==> src/rtl/pa_ifu_sram_ecc_ctrl.sv <==
// SECDED access controller for the IFU 512x39 single-port SRAM: zero-fill sweep
// after reset, Hamming encode on write, decode/correct on read, scrub write-back.
module pa_ifu_sram_ecc_ctrl #(
  parameter int ADDR_WIDTH = 9,
  parameter int DATA_WIDTH = 32,
  parameter int CODE_WIDTH = 39
) (
  input  logic                  forever_cpuclk,
  input  logic                  cpurst_b,
  input  logic                  req_vld,
  input  logic                  req_wen,
  input  logic [ADDR_WIDTH-1:0] req_addr,
  input  logic [DATA_WIDTH-1:0] req_wdata,
  output logic                  req_rdy,
  output logic                  rsp_vld,
  output logic [DATA_WIDTH-1:0] rsp_rdata,
  output logic                  rsp_serr,
  output logic                  rsp_derr,
  output logic                  init_done,
  output logic [ADDR_WIDTH-1:0] sram_a,
  output logic                  sram_cen,
  output logic                  sram_gwen,
  output logic [CODE_WIDTH-1:0] sram_wen,
  output logic [CODE_WIDTH-1:0] sram_d,
  input  logic [CODE_WIDTH-1:0] sram_q
);

  localparam int CHK_WIDTH = CODE_WIDTH - DATA_WIDTH - 1;

  typedef enum logic {ST_INIT, ST_RUN} state_e;

  // Hamming position of data bit idx: the idx-th non-power-of-two position from 3 up.
  function automatic logic [CHK_WIDTH-1:0] dpos(input int idx);
    int cnt;
    logic [CHK_WIDTH-1:0] r;
    cnt = 0;
    r   = '0;
    for (int p = 1; p < CODE_WIDTH; p++) begin
      if ((p & (p - 1)) != 0) begin
        if (cnt == idx) r = CHK_WIDTH'(p);
        cnt++;
      end
    end
    return r;
  endfunction

  function automatic logic [CHK_WIDTH-1:0] enc_chk(input logic [DATA_WIDTH-1:0] d);
    logic [CHK_WIDTH-1:0] c;
    c = '0;
    for (int i = 0; i < DATA_WIDTH; i++) begin
      if (d[i]) c = c ^ dpos(i);
    end
    return c;
  endfunction

  function automatic logic [CODE_WIDTH-1:0] encode(input logic [DATA_WIDTH-1:0] d);
    logic [CHK_WIDTH-1:0] c;
    c = enc_chk(d);
    return {^{c, d}, c, d};
  endfunction

  state_e                  state_q, state_d;
  logic [ADDR_WIDTH-1:0]   cnt_q, cnt_d;
  logic                    init_done_q, init_done_d;
  logic                    rd_vld_q, rd_vld_d;
  logic [ADDR_WIDTH-1:0]   rd_addr_q, rd_addr_d;
  logic                    scrub_pending_q, scrub_pending_d;
  logic [ADDR_WIDTH-1:0]   scrub_addr_q, scrub_addr_d;
  logic [CODE_WIDTH-1:0]   scrub_cw_q, scrub_cw_d;
  logic                    rsp_vld_q, rsp_vld_d;
  logic [DATA_WIDTH-1:0]   rsp_rdata_q, rsp_rdata_d;
  logic                    rsp_serr_q, rsp_serr_d;
  logic                    rsp_derr_q, rsp_derr_d;

  logic [CHK_WIDTH-1:0]    syn;
  logic                    pe;
  logic [DATA_WIDTH-1:0]   flip;
  logic [DATA_WIDTH-1:0]   dec_data;
  logic                    req_acc;
  logic                    wr_hit;

  assign syn      = enc_chk(sram_q[DATA_WIDTH-1:0]) ^ sram_q[CODE_WIDTH-2:DATA_WIDTH];
  assign pe       = ^sram_q;
  assign dec_data = sram_q[DATA_WIDTH-1:0] ^ flip;

  // Only data positions are corrected; a flipped check or parity bit leaves data intact.
  for (genvar gi = 0; gi < DATA_WIDTH; gi++) begin : g_flip
    assign flip[gi] = pe & (syn == dpos(gi));
  end

  assign req_rdy  = init_done_q & ~scrub_pending_q;
  assign req_acc  = req_vld & req_rdy;
  assign wr_hit   = req_acc & req_wen & (req_addr == rd_addr_q);
  assign sram_wen = '0;

  assign rsp_vld   = rsp_vld_q;
  assign rsp_rdata = rsp_rdata_q;
  assign rsp_serr  = rsp_serr_q;
  assign rsp_derr  = rsp_derr_q;
  assign init_done = init_done_q;

  always_comb begin
    state_d         = state_q;
    cnt_d           = cnt_q;
    init_done_d     = init_done_q;
    rd_vld_d        = 1'b0;
    rd_addr_d       = rd_addr_q;
    scrub_pending_d = 1'b0;
    scrub_addr_d    = scrub_addr_q;
    scrub_cw_d      = scrub_cw_q;
    rsp_vld_d       = rd_vld_q;
    rsp_rdata_d     = rsp_rdata_q;
    rsp_serr_d      = 1'b0;
    rsp_derr_d      = 1'b0;
    sram_cen        = 1'b1;
    sram_gwen       = 1'b1;
    sram_a          = '0;
    sram_d          = '0;

    if (state_q == ST_INIT) begin
      sram_cen  = 1'b0;
      sram_gwen = 1'b0;
      sram_a    = cnt_q;
      cnt_d     = cnt_q + 1'b1;
      if (cnt_q == '1) begin
        state_d     = ST_RUN;
        init_done_d = 1'b1;
      end
    end else if (scrub_pending_q) begin
      sram_cen  = 1'b0;
      sram_gwen = 1'b0;
      sram_a    = scrub_addr_q;
      sram_d    = scrub_cw_q;
    end else if (req_acc) begin
      sram_cen  = 1'b0;
      sram_gwen = ~req_wen;
      sram_a    = req_addr;
      sram_d    = req_wen ? encode(req_wdata) : '0;
      rd_vld_d  = ~req_wen;
      rd_addr_d = req_addr;
    end

    if (rd_vld_q) begin
      rsp_rdata_d = dec_data;
      rsp_serr_d  = pe;
      rsp_derr_d  = ~pe & (syn != '0);
      // A write to the same address in this cycle supersedes the scrub.
      if (pe && !wr_hit) begin
        scrub_pending_d = 1'b1;
        scrub_addr_d    = rd_addr_q;
        scrub_cw_d      = encode(dec_data);
      end
    end

    if (!cpurst_b) begin
      sram_cen  = 1'b1;
      sram_gwen = 1'b1;
      sram_a    = '0;
      sram_d    = '0;
    end
  end

  always_ff @(posedge forever_cpuclk or negedge cpurst_b) begin
    if (!cpurst_b) begin
      state_q         <= ST_INIT;
      cnt_q           <= '0;
      init_done_q     <= 1'b0;
      rd_vld_q        <= 1'b0;
      rd_addr_q       <= '0;
      scrub_pending_q <= 1'b0;
      scrub_addr_q    <= '0;
      scrub_cw_q      <= '0;
      rsp_vld_q       <= 1'b0;
      rsp_rdata_q     <= '0;
      rsp_serr_q      <= 1'b0;
      rsp_derr_q      <= 1'b0;
    end else begin
      state_q         <= state_d;
      cnt_q           <= cnt_d;
      init_done_q     <= init_done_d;
      rd_vld_q        <= rd_vld_d;
      rd_addr_q       <= rd_addr_d;
      scrub_pending_q <= scrub_pending_d;
      scrub_addr_q    <= scrub_addr_d;
      scrub_cw_q      <= scrub_cw_d;
      rsp_vld_q       <= rsp_vld_d;
      rsp_rdata_q     <= rsp_rdata_d;
      rsp_serr_q      <= rsp_serr_d;
      rsp_derr_q      <= rsp_derr_d;
    end
  end

endmodule

==> config.mk <==
export PLATFORM = ihp-sg13g2
export DESIGN_NAME = pa_ifu_sram_ecc_ctrl
export DESIGN_NICKNAME = d
export VERILOG_FILES = /design/src/rtl/pa_ifu_sram_ecc_ctrl.sv
export SDC_FILE = /design/constraint.sdc
export NUM_CORES = 1
export LEC_CHECK = 0
export BUFFER_PORTS_ARGS = -buffer_cell sg13g2_buf_2
export CAP_MARGIN = 40
export CORE_UTILIZATION = 53
export CTS_BUF_LIST = sg13g2_buf_4 sg13g2_buf_8
export CTS_CLUSTER_DIAMETER = 100
export DETAILED_ROUTE_END_ITERATION = 8
export PLACE_DENSITY = 0.8
export SLEW_MARGIN = 20
export SYNTH_ARGS = -nofsm -noshare
export SYNTH_HDL_FRONTEND = slang
export SYNTH_SLANG_ARGS = --single-unit
==> constraint.sdc <==
create_clock -name forever_cpuclk -period 6.3 [get_ports forever_cpuclk]
set_clock_uncertainty 0.2 [all_clocks]
set_input_delay 0.315 -clock forever_cpuclk [delete_from_list [all_inputs] [get_ports forever_cpuclk]]
set_output_delay 0.315 -clock forever_cpuclk [all_outputs]
set_load 0.01 [all_outputs]
# Word level (Yosys, flattened, before mapping)
# Index checks and enable logic that the tools add are counted.
# W data, S select, Z words.
# word_totals
reg_bits	105
elab_cells	474
# classes
add_sub_neg	1
eq_ne	34
mux	282
bitwise	136
n_reduce_logical	9
# ops
operator	n
$mux W6	178
$mux W5	45
$mux W39	5
$not A3 Y3	39
$eq A6 B5 Y1 const B	15
$mux W4	21
$reduce_xor A38 Y1	2
$not A2 Y2	36
$not A4 Y4	15
$eq A6 B4 Y1 const B	7
$reduce_xor A39 Y1	1
$and A1 B1 Y1	37
$eq A6 B6 Y1 const B	6
$mux W9	4
$xor A32 B32 Y32	1
$mux W3	9
$eq A6 B3 Y1 const B	3
$mux W1	17
$not A5 Y5	3
$add A9 B1 Y9 const B	1
$eq A9 B9 Y1	1
$eq A9 B9 Y1 const B	1
$eq A6 B2 Y1 const B	1
$mux W2	3
7 further kinds	11

# Depth between registers and ports, before layout
# Gate-level depths: netlist of the first run.
# logic_depth
depth_word	195
depth_mapped	18
depth_no_buf	15

# Worst setup path after synthesis of the first run
# OpenSTA, ideal clock, no wires.
# synth_path
path_kind	input -> register
from	input sram_q[24]
to	register scrub_cw_q[38]
setup_time_ps	122
arrival_ps	2569
required_time_ps	5978
slack_ps	3409
stages	17
n_path_buf	2
path_cell_list	xor2_1 xnor2_1 xnor2_1 xnor2_1 xnor2_1 mux2_2 buf_2 or2_1 buf_2 nor3_1 xor2_1 xnor2_1 xnor2_1 xnor2_1 xor2_1 xnor2_1 o21ai_1
# synth_between
elab_chain_cells	130
elab_cells_between_ends	211
classes_between	eq/ne: 32; mux: 104; bitwise: 71; reduce/logical: 4
# synth_lines
item	line_no	rtl
start: declaration	25	input logic [CODE_WIDTH-1:0] sram_q
$mux W5	51	if (d[i]) c = c ^ dpos(i);
$not A5 Y5 (no line)	-	
$mux W5	51	
$mux W6	51	
$not A2 Y2 (no line) / $mux W6 (equally long branches)	-	
$mux W6	51	
$not A3 Y3 (no line) / $not A2 Y2 (equally long branches)	-	
$mux W6	51	
[... 114 more ...]	-	
$not A3 Y3 (no line) / $mux W6 (equally long branches)	-	
$mux W6 (on tied branches)	51, 148	
$mux W6 (on tied branches)	148, 143	
$mux W6 / $not A3 Y3 (equally long branches)	-	
$mux W6	51	
$mux W6	148	if (pe && !wr_hit) begin
$mux W6	143	if (rd_vld_q) begin
$reduce_xor A38 Y1	59	return {^{c, d}, c, d};
end signal: assignment	185	scrub_cw_q <= scrub_cw_d;
end: declaration	69	logic [CODE_WIDTH-1:0] scrub_cw_q, scrub_cw_d;
# Several ways; a longest one is shown, not always the timed one. The select of a mux whose other input is x is not followed.
# A chain may end at the register's enable or synchronous reset.

# Worst setup path after layout of the first run
# layout_path
from	input sram_q[25]
to	register scrub_cw_q[38]
# layout_between
elab_chain_cells	128
elab_cells_between_ends	210
classes_between	eq/ne: 32; mux: 103; bitwise: 71; reduce/logical: 4
# layout_lines
item	line_no
$mux W5	51
$not A2 Y2 (no line) / $mux W6 (equally long branches)	-
$mux W6 / $not A2 Y2 (equally long branches)	-
$mux W6	51
$not A3 Y3 (no line) / $not A2 Y2 (equally long branches)	-
$mux W6	51
$mux W6 / $not A3 Y3 (equally long branches)	-
$not A3 Y3 (no line) / $mux W6 (equally long branches)	-
[... 112 more ...]	-
$not A3 Y3 (no line) / $mux W6 (equally long branches)	-
$mux W6 (on tied branches)	51, 148
$mux W6 (on tied branches)	148, 143
$mux W6 / $not A3 Y3 (equally long branches)	-
$mux W6	51
$mux W6	148
$mux W6	143
$reduce_xor A38 Y1	59
# Several ways; a longest one is shown, not always the timed one. The select of a mux whose other input is x is not followed.

==> results of run 1 <==
==> worst paths after layout <==
kind	start	to	slack (ps)	cells after the start
max in group asynchronous	cpurst_b	rsp_rdata[4]$_DFFE_PN0P_	4710	6
min in group asynchronous	cpurst_b	rd_addr_q[0]$_DFFE_PN0P_	270	2
max reg2reg	init_done$_DFFE_PN0P_	scrub_cw_q[22]$_DFFE_PN0P_	4000	10
max	sram_q[25]	scrub_cw_q[38]$_DFFE_PN0P_	2840	18
min reg2reg	rd_vld_q$_DFF_PN0_	rsp_vld$_DFF_PN0_	60	0
min	req_wen	rd_vld_q$_DFF_PN0_	30	2
==> kinds of logic (layout without fill, tap and decap cells) <==
kind of cell,Yosys count,after routing
other,1,39
AND/OR/NAND/NOR,219,219
XOR/XNOR,250,250
AO/OA/AOI/OAI,126,126
flip-flops,105,105
buffers and inverters,100,274
multiplexers,22,22
==> per-layer routing <==
layer   vias up  track usage
Metal1     3150            -
Metal2     2741       0.2496
Metal3      138       0.1777
Metal4        0     0.001678
Metal5        -            0
==> per-stage QoR <==
step | power, uW | hold WS [ps] | instances
final | 1952 | 31.94 | 1035
after CTS | 1940 | 16.24 | 1035
after floorplan | 1514 | -8.934 | 861
after global placement | 1577 | 49.49 | 1011
after detailed placement | 1586 | 59.10 | 1011
after global routing | 2029 | 15.13 | 1035
==> cells in the final DEF (no fill, tap or decap), drive strengths merged, types with 24 or more instances in the layout <==
cell type and n:
dfrbpq 105, xnor2 189, nand2 51, tielo 39, a22oi 39, a21oi 32, o21ai 43, nor2 87
nor2b 24, xor2 61, buf 259
==> sequential cells by signal, indices dropped and copies added, names as in the netlist <==
| register | count |
|---|---|
| init_done | 1 |
| rsp_vld | 1 |
| state_q | 1 |
| rsp_rdata | 32 |
| rd_addr_q | 9 |
| scrub_pending_q | 1 |
| rsp_derr | 1 |
| rsp_serr | 1 |
| scrub_cw_q | 39 |
| cnt_q | 9 |
| rd_vld_q | 1 |
| scrub_addr_q | 9 |
==> cell type report <==
| type | count | area [um2] | share of cell area |
|---|---|---|---|
| tie | 39 | 283.0 | 0.01875 |
| multi-input combinational | 617 | 7123 | 0.4718 |
| clock buffer | 17 | 401.0 | 0.02656 |
| clock inverter | 7 | 38.10 | 0.002524 |
| inverter | 8 | 43.55 | 0.002884 |
| timing repair buffer | 242 | 2065 | 0.1368 |
| sequential | 105 | 5144 | 0.3407 |
==> report_power, final <==
| group | switching, uW | internal [uW] |
|---|---|---|
| clock network | 156 | 200 |
| registers | 0 | 869 |
| logic | 430 | 296 |
| total | 586 | 1370 |
==> critical path, delay by kind of cell <==
kind                   cells  cell delay, ps
AO/OA/AOI/OAI              1             100
buffers and inverters      3             430
multiplexers               1             180
AND/OR/NAND/NOR            1             160
XOR/XNOR                  12            2150
==> metrics.cfg, run 1 <==
[outcome]
outcome=finished with violations
violations=max-fanout violations

[clocking]
cts_resized=0
cts_sinks=105
cts-root-buf=buf_8
cts_tree=built
numCtsBuffers=17
htree_levels=4
clock_latency_ps=230
cts.path.max_buffers=2
worst_setup_hold_path_clk_slew_ps=30
postCtsSetupBuffers=0
holdBufCountCts=0

[sta]
setup_viol=0
fmax_ghz=0.2889
finalCritPeriodShare=0.5494
rsz0062_at_grt=no
fanout_violations=1
hold_violations=0
slew-limit-headroom=0.8470
worst_slew_pin_slew_ps=383.6
fin_ws_ps=2839
drv_slew=0
post-route-min-period_ps=3461
fin_setup_tns_ps=0

[grt]
grt_pass1_vias=6280
grt_pass1_wl_um=44360
grt_antenna_before_repair=0
gr-usage-all-layers=0.1056
grt_max_degree=17
globalRoute.totalOverflow=0

[drt]
top_layer_used=Metal4
first_pass_iters=4
routed_via_density=5.825
drc_errors=0
num_vias=6029
wirelength_metal2_um=15050
initialDrtViolationCount=375
routed_wl_um=29870
metal3_length_um=14050
antenna_left=0
avgRoutedWirePerCell_um=28.86
metal4_length_um=775

[logic_synthesis]
yosys_warnings=1
synth_compound_area_frac=0.09641
synth_simple_gate_area_share=0.1376
yosysSeqAreaShare=0.3898
netlist_top_cells_count=xnor2_1 (189), dfrbpq_1 (105), nor2_1 (85), buf_1 (78), xor2_1 (61)
synth_top_cell_by_area=dfrbpq_1
synth.most_common_cell=xnor2_1
syn_avg_cell_area_um2=16.04
synthCells=823
syn-cell-area_um2=13200
synth_xor_area_frac=0.2750
synthMuxAreaShare=0.03066
ys_ff_latch=105
ys_top_cells_by_area=dfrbpq_1 (39%), xnor2_1 (21%), xor2_1 (6.7%)
synth-main-ff-cell=dfrbpq_1
yosysTopAreaCellShare=0.3898
synth_comb_area_leader=XOR/XNOR gates
ys_types=34

[setup_path]
crit_fanout=8
path_cells=buf_2 > xor2_1 > xnor2_1 > xnor2_1 > xnor2_1 > xnor2_1 > mux2_2 > buf_1 > buf_1 > nand4_1 > xor2_1 > xnor2_1 > xnor2_1 > xnor2_1 > xnor2_1 > xor2_1 > xnor2_1 > o21ai_1
crit_type=in -> reg
end_kind=flop
crit_path_top_delay_cell=xor2_1
arrival_ps=3350
start_kind=input pin
max_stage_delay_ps=270
cpMostUsedCell=xnor2_1
worstPathRequired_ps=6190

[worst_hold_path]
hp-class=in -> reg

[floorplanning]
io_pins=210
die_y_um=192.8
start_util=0.5409
die_area_um2=37170
core_um2=24400
tap_cells=0
die_w_um=192.8
rows=41

[cells_and_area]
drive_gt1_frac=0.1894
n_antenna_cell=0
nNetsFinal=1114
area_growth_pct=14.39
n_fill_cell=1305
final_cell_area_um2=15100
final_util=0.6188

[placement]
hpwl_um=25440
post_dp_cell_area_um2=14660
place_congestion=0.5357
post-place-ws_ps=2663
port_buffers=170

[pwr]
power.leakage_uw=0.6603
powerDensity_nw_per_um2=129.3
vdd_drop_max_mv=5.145

[flow_run]
maxCapViolCount=0

Power figures use the tool's default switching activity.
==> inputs of run 2 (changes only) <==
--- a/config.mk
+++ b/config.mk
@@ -7,7 +7,7 @@
 export LEC_CHECK = 0
 export BUFFER_PORTS_ARGS = -buffer_cell sg13g2_buf_2
 export CAP_MARGIN = 40
-export CORE_UTILIZATION = 53
+export CORE_UTILIZATION = 51
 export CTS_BUF_LIST = sg13g2_buf_4 sg13g2_buf_8
 export CTS_CLUSTER_DIAMETER = 100
 export DETAILED_ROUTE_END_ITERATION = 8
==> constraint.sdc (replaced) <==
create_clock -name forever_cpuclk -period 2.9 [get_ports forever_cpuclk]
set_clock_uncertainty 0.2 [all_clocks]
set_input_delay 0.145 -clock forever_cpuclk [delete_from_list [all_inputs] [get_ports forever_cpuclk]]
set_output_delay 0.145 -clock forever_cpuclk [all_outputs]
set_load 0.01 [all_outputs]
==> metrics.cfg, run 2 (synthesis results as in run 1) <==
[outcome]
outcome=finished with violations
violations=max-fanout violations

[placement]
place_congestion=0.5716  ; +6.7%
port_buffers=170  ; unchanged
hpwl_um=26610  ; +4.6%
post-place-ws_ps=-128.3  ; -2791 ps

[cells_and_area]
n_fill_cell=1336  ; +2.4%
final-seq-area_um2=5144  ; unchanged
drive_gt1_frac=0.1841  ; -0.005233
n_antenna_cell=0  ; unchanged
largest_reg_flops=39  ; unchanged
multi_input_area_um2=7123  ; unchanged
area_growth_pct=18.82
largest-register=scrub_cw_q
layout_commonest_cell=xnor2_1
nNetsFinal=1176  ; +5.6%
layout_common_cells=xnor2_1 (189), buf_2 (175), buf_1 (116)

[setup_path]
crit_path_top_delay_cell=nor4_1
path_cells=buf_2 > xnor2_1 > xor2_1 > xnor2_1 > xnor2_1 > xnor2_1 > buf_2 > nand2b_1 > nor4_1 > xnor2_1 > xor2_1 > xnor2_1 > xnor2_1 > xnor2_1 > xnor2_1 > xnor2_1 > o21ai_1
cp_top_family=XOR/XNOR gates
path_buf_inv=2  ; -1
cpMostUsedCell=xnor2_1
end_kind=flop
max_stage_delay_ps=220  ; -50 ps
worstPathRequired_ps=2810  ; -3380 ps
crit_fanout=7  ; -1
arrival_ps=2660  ; -690 ps
crit_type=in -> reg
start_kind=input pin

[clocking]
cts_tree=built
cts.path.max_buffers=2  ; unchanged
worst_setup_hold_path_clk_slew_ps=30  ; about the same
cts_resized=0  ; unchanged
clock_latency_ps=230  ; about the same
htree_levels=4  ; unchanged
numCtsBuffers=17  ; unchanged
cts-root-buf=buf_8
cts_sinks=105  ; unchanged

[drt]
routed_wl_um=31320  ; +4.8%
metal3_length_um=14500  ; +3.2%
metal4_length_um=975  ; +26%
first_pass_iters=5  ; +1
wirelength_metal2_um=15840  ; +5.2%
avgRoutedWirePerCell_um=28.55  ; -1.1%
routed_via_density=5.799  ; -0.46%
num_vias=6361  ; +5.5%
antenna_left=0  ; unchanged
drc_errors=0  ; unchanged
initialDrtViolationCount=376  ; +0.27%
top_layer_used=Metal4

[grt]
grt_max_degree=17  ; unchanged
grt_pass1_vias=6669  ; +6.2%
gr-usage-all-layers=0.1069  ; +0.001326
grt_pass1_wl_um=46890  ; +5.7%
globalRoute.totalOverflow=0  ; unchanged
grt_antenna_before_repair=0  ; unchanged

[floorplanning]
core_um2=25450  ; +4.3%
io_pins=210  ; unchanged
die_area_um2=38360  ; +3.2%
rows=42  ; +2.4%
tap_cells=0  ; unchanged
die_y_um=195.9  ; +1.6%
die_w_um=195.9  ; +1.6%
start_util=0.5185  ; -0.02236

[pwr]
powerDensity_nw_per_um2=279.6  ; +120%
vdd_drop_max_mv=7.248  ; +41%
power.leakage_uw=0.7005  ; +6.1%

[sta]
slew-limit-headroom=0.8551  ; +0.008060
rsz0062_at_grt=no
fin_ws_ps=151.7  ; -2687 ps
post-route-min-period_ps=2748
worst_slew_pin_slew_ps=363.4  ; -20.21 ps
drv_slew=0  ; unchanged
finalCritPeriodShare=0.9477
hold_violations=0  ; unchanged
fin_setup_tns_ps=0  ; unchanged
hold_ws_ps=23.77  ; -8.163 ps
fmax_ghz=0.3639
fanout_violations=1  ; unchanged
setup_viol=0  ; unchanged

[worst_hold_path]
hp-class=in -> reg

[flow_run]
maxCapViolCount=0  ; unchanged

run 2: changes by cell type in the layout (fill, tap and decap cells not counted), sizes merged:
| cell | delta |
|---|---|
| buf | +50 |
| dlygate4sd3 | +12 |
run 2: layer usage:
metal	track usage	up-vias
Metal1	-	3278
Metal2	0.2602	2920
Metal3	0.1763	163
Metal4	0	0
Metal5	0	-
run 2: report_power, final:
group          switching (uW)  internal [uW]
Sequential                  0           1890
Combinational             978            743
Clock                     341            435
run 2: final timing paths:
check | from | end | slack [ps] | cells after the start
max | sram_q[9] | scrub_cw_q[38]$_DFFE_PN0P_ | 150 | 17
min | sram_q[24] | scrub_cw_q[24]$_DFFE_PN0P_ | 20 | 3
max reg2reg | init_done$_DFFE_PN0P_ | scrub_cw_q[38]$_DFFE_PN0P_ | 1040 | 8
min reg2reg | scrub_cw_q[22]$_DFFE_PN0P_ | scrub_cw_q[22]$_DFFE_PN0P_ | 80 | 2
max in group asynchronous | cpurst_b | scrub_cw_q[16]$_DFFE_PN0P_ | 1030 | 7
min in group asynchronous | cpurst_b | rsp_rdata[16]$_DFFE_PN0P_ | 350 | 2
run 2: tightest hold or removal path: cells and delay by family:
family,cells,cell delay [ps]
compound gates,1,60
xor+xnor,1,140
buf+inv,1,70
run 2: stage by stage:
step                        util  instances  power [uW]  cell area (um2)
after floorplan                -        861        3289            13470
after global placement    0.5899       1057        3530            15010
after detailed placement  0.5899       1057        3554            15010
after CTS                 0.6148       1093        4344            15650
after global routing      0.6161       1097        4567            15680
final                     0.6161       1097        4385            15680
run 2: cell type report:
class	count	share of cell area
clock inverters	7	0.002430
repair buffers	304	0.1689
clock buffers	17	0.02557
tie cells	39	0.01805
flip-flops and latches	105	0.3280
inverters	8	0.002777
multi-input cells	617	0.4542
run 2: timing repair:
item,CTS,global route
hold endpoints to repair,14,0
setup buffers,0,4
hold buffers,12,0
setup endpoints to repair,0,2
==> inputs of run 3 (changes only) <==
--- a/config.mk
+++ b/config.mk
@@ -11,6 +11,7 @@
 export CTS_BUF_LIST = sg13g2_buf_4 sg13g2_buf_8
 export CTS_CLUSTER_DIAMETER = 100
 export DETAILED_ROUTE_END_ITERATION = 8
+export HOLD_SLACK_MARGIN = 0.03
 export PLACE_DENSITY = 0.8
 export SLEW_MARGIN = 20
 export SYNTH_ARGS = -nofsm -noshare
==> constraint.sdc (replaced) <==
create_clock -name forever_cpuclk -period 2.45 [get_ports forever_cpuclk]
set_clock_uncertainty 0.2 [all_clocks]
set_input_delay 0.1225 -clock forever_cpuclk [delete_from_list [all_inputs] [get_ports forever_cpuclk]]
set_output_delay 0.1225 -clock forever_cpuclk [all_outputs]
set_load 0.01 [all_outputs]
==> metrics.cfg, run 3 (synthesis results as in run 1) <==
[outcome]
outcome=finished with violations
violations=max-fanout violations, negative setup slack

[floorplanning]
rows=42  ; unchanged
die_w_um=195.9  ; unchanged
tap_cells=0  ; unchanged
start_util=0.5185  ; unchanged
core_um2=25450  ; unchanged
io_pins=210  ; unchanged
die_y_um=195.9  ; unchanged
die_area_um2=38360  ; unchanged

[clocking]
cts-root-buf=buf_8
clock_latency_ps=230  ; about the same
cts_sinks=105  ; unchanged
cts_tree=built
worst_setup_hold_path_clk_slew_ps=40  ; about the same
numCtsBuffers=17  ; unchanged
cts.path.max_buffers=2  ; unchanged
htree_levels=4  ; unchanged

[cells_and_area]
instances_no_fill=1240  ; +13%
nNetsFinal=1319  ; +12%
largest_reg_flops=39  ; unchanged
layout_commonest_cell=buf_1
final_util=0.6763  ; +0.06016
n_antenna_cell=0  ; unchanged
layout_common_cells=buf_1 (223), xnor2_1 (189), buf_2 (187)
drive_gt1_frac=0.1992  ; +0.01505
largest-register=scrub_cw_q
final_cell_area_um2=17210  ; +9.8%
area_growth_pct=30.42

[drt]
avgRoutedWirePerCell_um=27.06  ; -5.2%
num_vias=7012  ; +10%
antenna_left=0  ; unchanged
initialDrtViolationCount=472  ; +26%
routed_wl_um=33550  ; +7.1%
drc_errors=0  ; unchanged
first_pass_iters=4  ; -1
routed_via_density=5.655  ; -2.5%

[placement]
dp_cells=1151  ; +8.9%
port_buffers=170  ; unchanged
post_dp_cell_area_um2=15770  ; +5.0%
hpwl_um=26870  ; +0.97%
place_congestion=0.5828  ; +2.0%

[setup_path]
start_kind=input pin
crit_type=in -> reg
worstPathRequired_ps=2350  ; -460 ps
crit_end=scrub_cw_q[38]$_DFFE_PN0P_
critPathLaunch=sram_q[20]
arrival_ps=2460  ; -200 ps
reg2reg_slack_ps=550  ; -490 ps
end_kind=flop
reg2reg_to=scrub_cw_q[22]$_DFFE_PN0P_
r2r-start=init_done$_DFFE_PN0P_
r2r_cells=8  ; unchanged
crit_fanout=6  ; -1

[grt]
grt_antenna_before_repair=0  ; unchanged
grt_max_degree=17  ; unchanged
globalRoute.totalOverflow=0  ; unchanged
gr-usage-all-layers=0.1096  ; +0.002731
grt_pass1_wl_um=48200  ; +2.8%
grt_pass1_vias=7039  ; +5.5%

[pwr]
sequentialPowerShare=0.378  ; -0.052
vdd_drop_max_mv=16.90  ; +130%
p_comb_frac=0.465  ; +0.072
powerDensity_nw_per_um2=342.9  ; +23%
clkPwrFrac=0.157  ; -0.020
power.leakage_uw=0.6407  ; -8.5%
internal_power_uw=4083  ; +33%
switchingPower_uw=1819  ; +38%
p_sw_frac=0.3082  ; +0.007490

[sta]
hold_ws_ps=57.69  ; +33.92 ps
drv_slew=0  ; unchanged
fanout_violations=1  ; unchanged
fin_ws_ps=-112.1  ; -263.8 ps
slew-limit-headroom=0.8557  ; about the same
post-route-min-period_ps=2562
worst_slew_pin_slew_ps=361.9  ; -1.509 ps
hold_violations=0  ; unchanged
setup_viol=4  ; +4
finalCritPeriodShare=1.046
rsz0062_at_grt=yes
fmax_ghz=0.3903

[worst_hold_path]
hp-class=in -> reg

[flow_run]
maxCapViolCount=0  ; unchanged

==> run 3: cell types whose count changed in the layout (fill, tap and decap cells not counted), moves of 3 or more <==
cell	previous run	this run
buf_1	116	223
buf_16	0	4
buf_2	175	187
buf_4	0	6
buf_8	18	29
dlygate4sd3_1	12	15
nor3_1	10	6
nor3_2	0	4
==> run 3: power groups by stage <==
| stage | Clock (uW) | Sequential (uW) | Combinational, uW |
|---|---|---|---|
| after floorplan | 0 | 2260 | 1670 |
| after global placement | 0 | 2260 | 2190 |
| after detailed placement | 0 | 2260 | 2240 |
| after CTS | 936 | 2230 | 2350 |
| after global routing | 992 | 2230 | 2920 |
| final | 925 | 2230 | 2740 |
==> run 3: repair_timing <==
action / 4_1_cts / 5_1_grt
gates resized for setup: 9 / 32
setup buffers: 21 / 31
endpoints found under the setup margin: 4 / 7
pin swaps: 35 / 59
hold buffers: 14 / 1
endpoints found under the hold margin: 16 / 2
==> run 3: how the worst min path moves through the flow <==
stage,startpoint,end,slack (ps),cells after the start
2_1_floorplan,req_wen,rd_vld_q$_DFF_PN0_,-20,1
3_3_place_gp,req_wen,rd_vld_q$_DFF_PN0_,60,2
3_5_place_dp,req_wen,rd_vld_q$_DFF_PN0_,70,2
4_1_cts,sram_q[20],scrub_cw_q[20]$_DFFE_PN0P_,30,4
5_1_grt,req_vld,rd_addr_q[4]$_DFFE_PN0P_,50,3
6_report,sram_q[20],scrub_cw_q[20]$_DFFE_PN0P_,60,4
==> run 3: per-stage QoR <==
stage,TNS (ps),worst slack (ps),total power [uW]
2_1_floorplan,-439.1,-196.3,3923
3_3_place_gp,-1472,-415.0,4450
3_5_place_dp,-3292,-511.7,4498
4_1_cts,0,0.03442,5519
5_1_grt,-1630,-293.0,6143
6_report,-284.6,-112.1,5903
==> run 3: layout make-up <==
type                       instances  area [um2]
clock inverter                     7       38.10
fill                            1196        8239
multi-input combinational        617        7192
tie                               39       283.0
sequential                       105        5144
timing repair buffer             447        4111
inverter                           8       43.55
clock buffer                      17       401.0
==> run 3: worst max-delay path, cell delays in order <==
cell	delay (ps)
buf_2	70
xnor2_1	120
buf_2	120
xnor2_1	170
xnor2_1	140
xnor2_1	120
xnor2_1	120
buf_2	120
nor2_2	150
nand4_1	180
xor2_1	170
xnor2_1	140
xnor2_1	130
xnor2_1	120
xnor2_1	140
xnor2_1	120
xnor2_1	90
o21ai_1	90
==> run 3: routing by layer <==
layer   vias to the layer above  track usage  wire, um  part of all wire
Metal5                        -            0         0                 0
Metal2                     3203       0.2679     16780              0.50
Metal3                      252       0.1781     15090              0.45
Metal4                        0     0.002317      1680             0.050
Metal1                     3557            -         -                 -
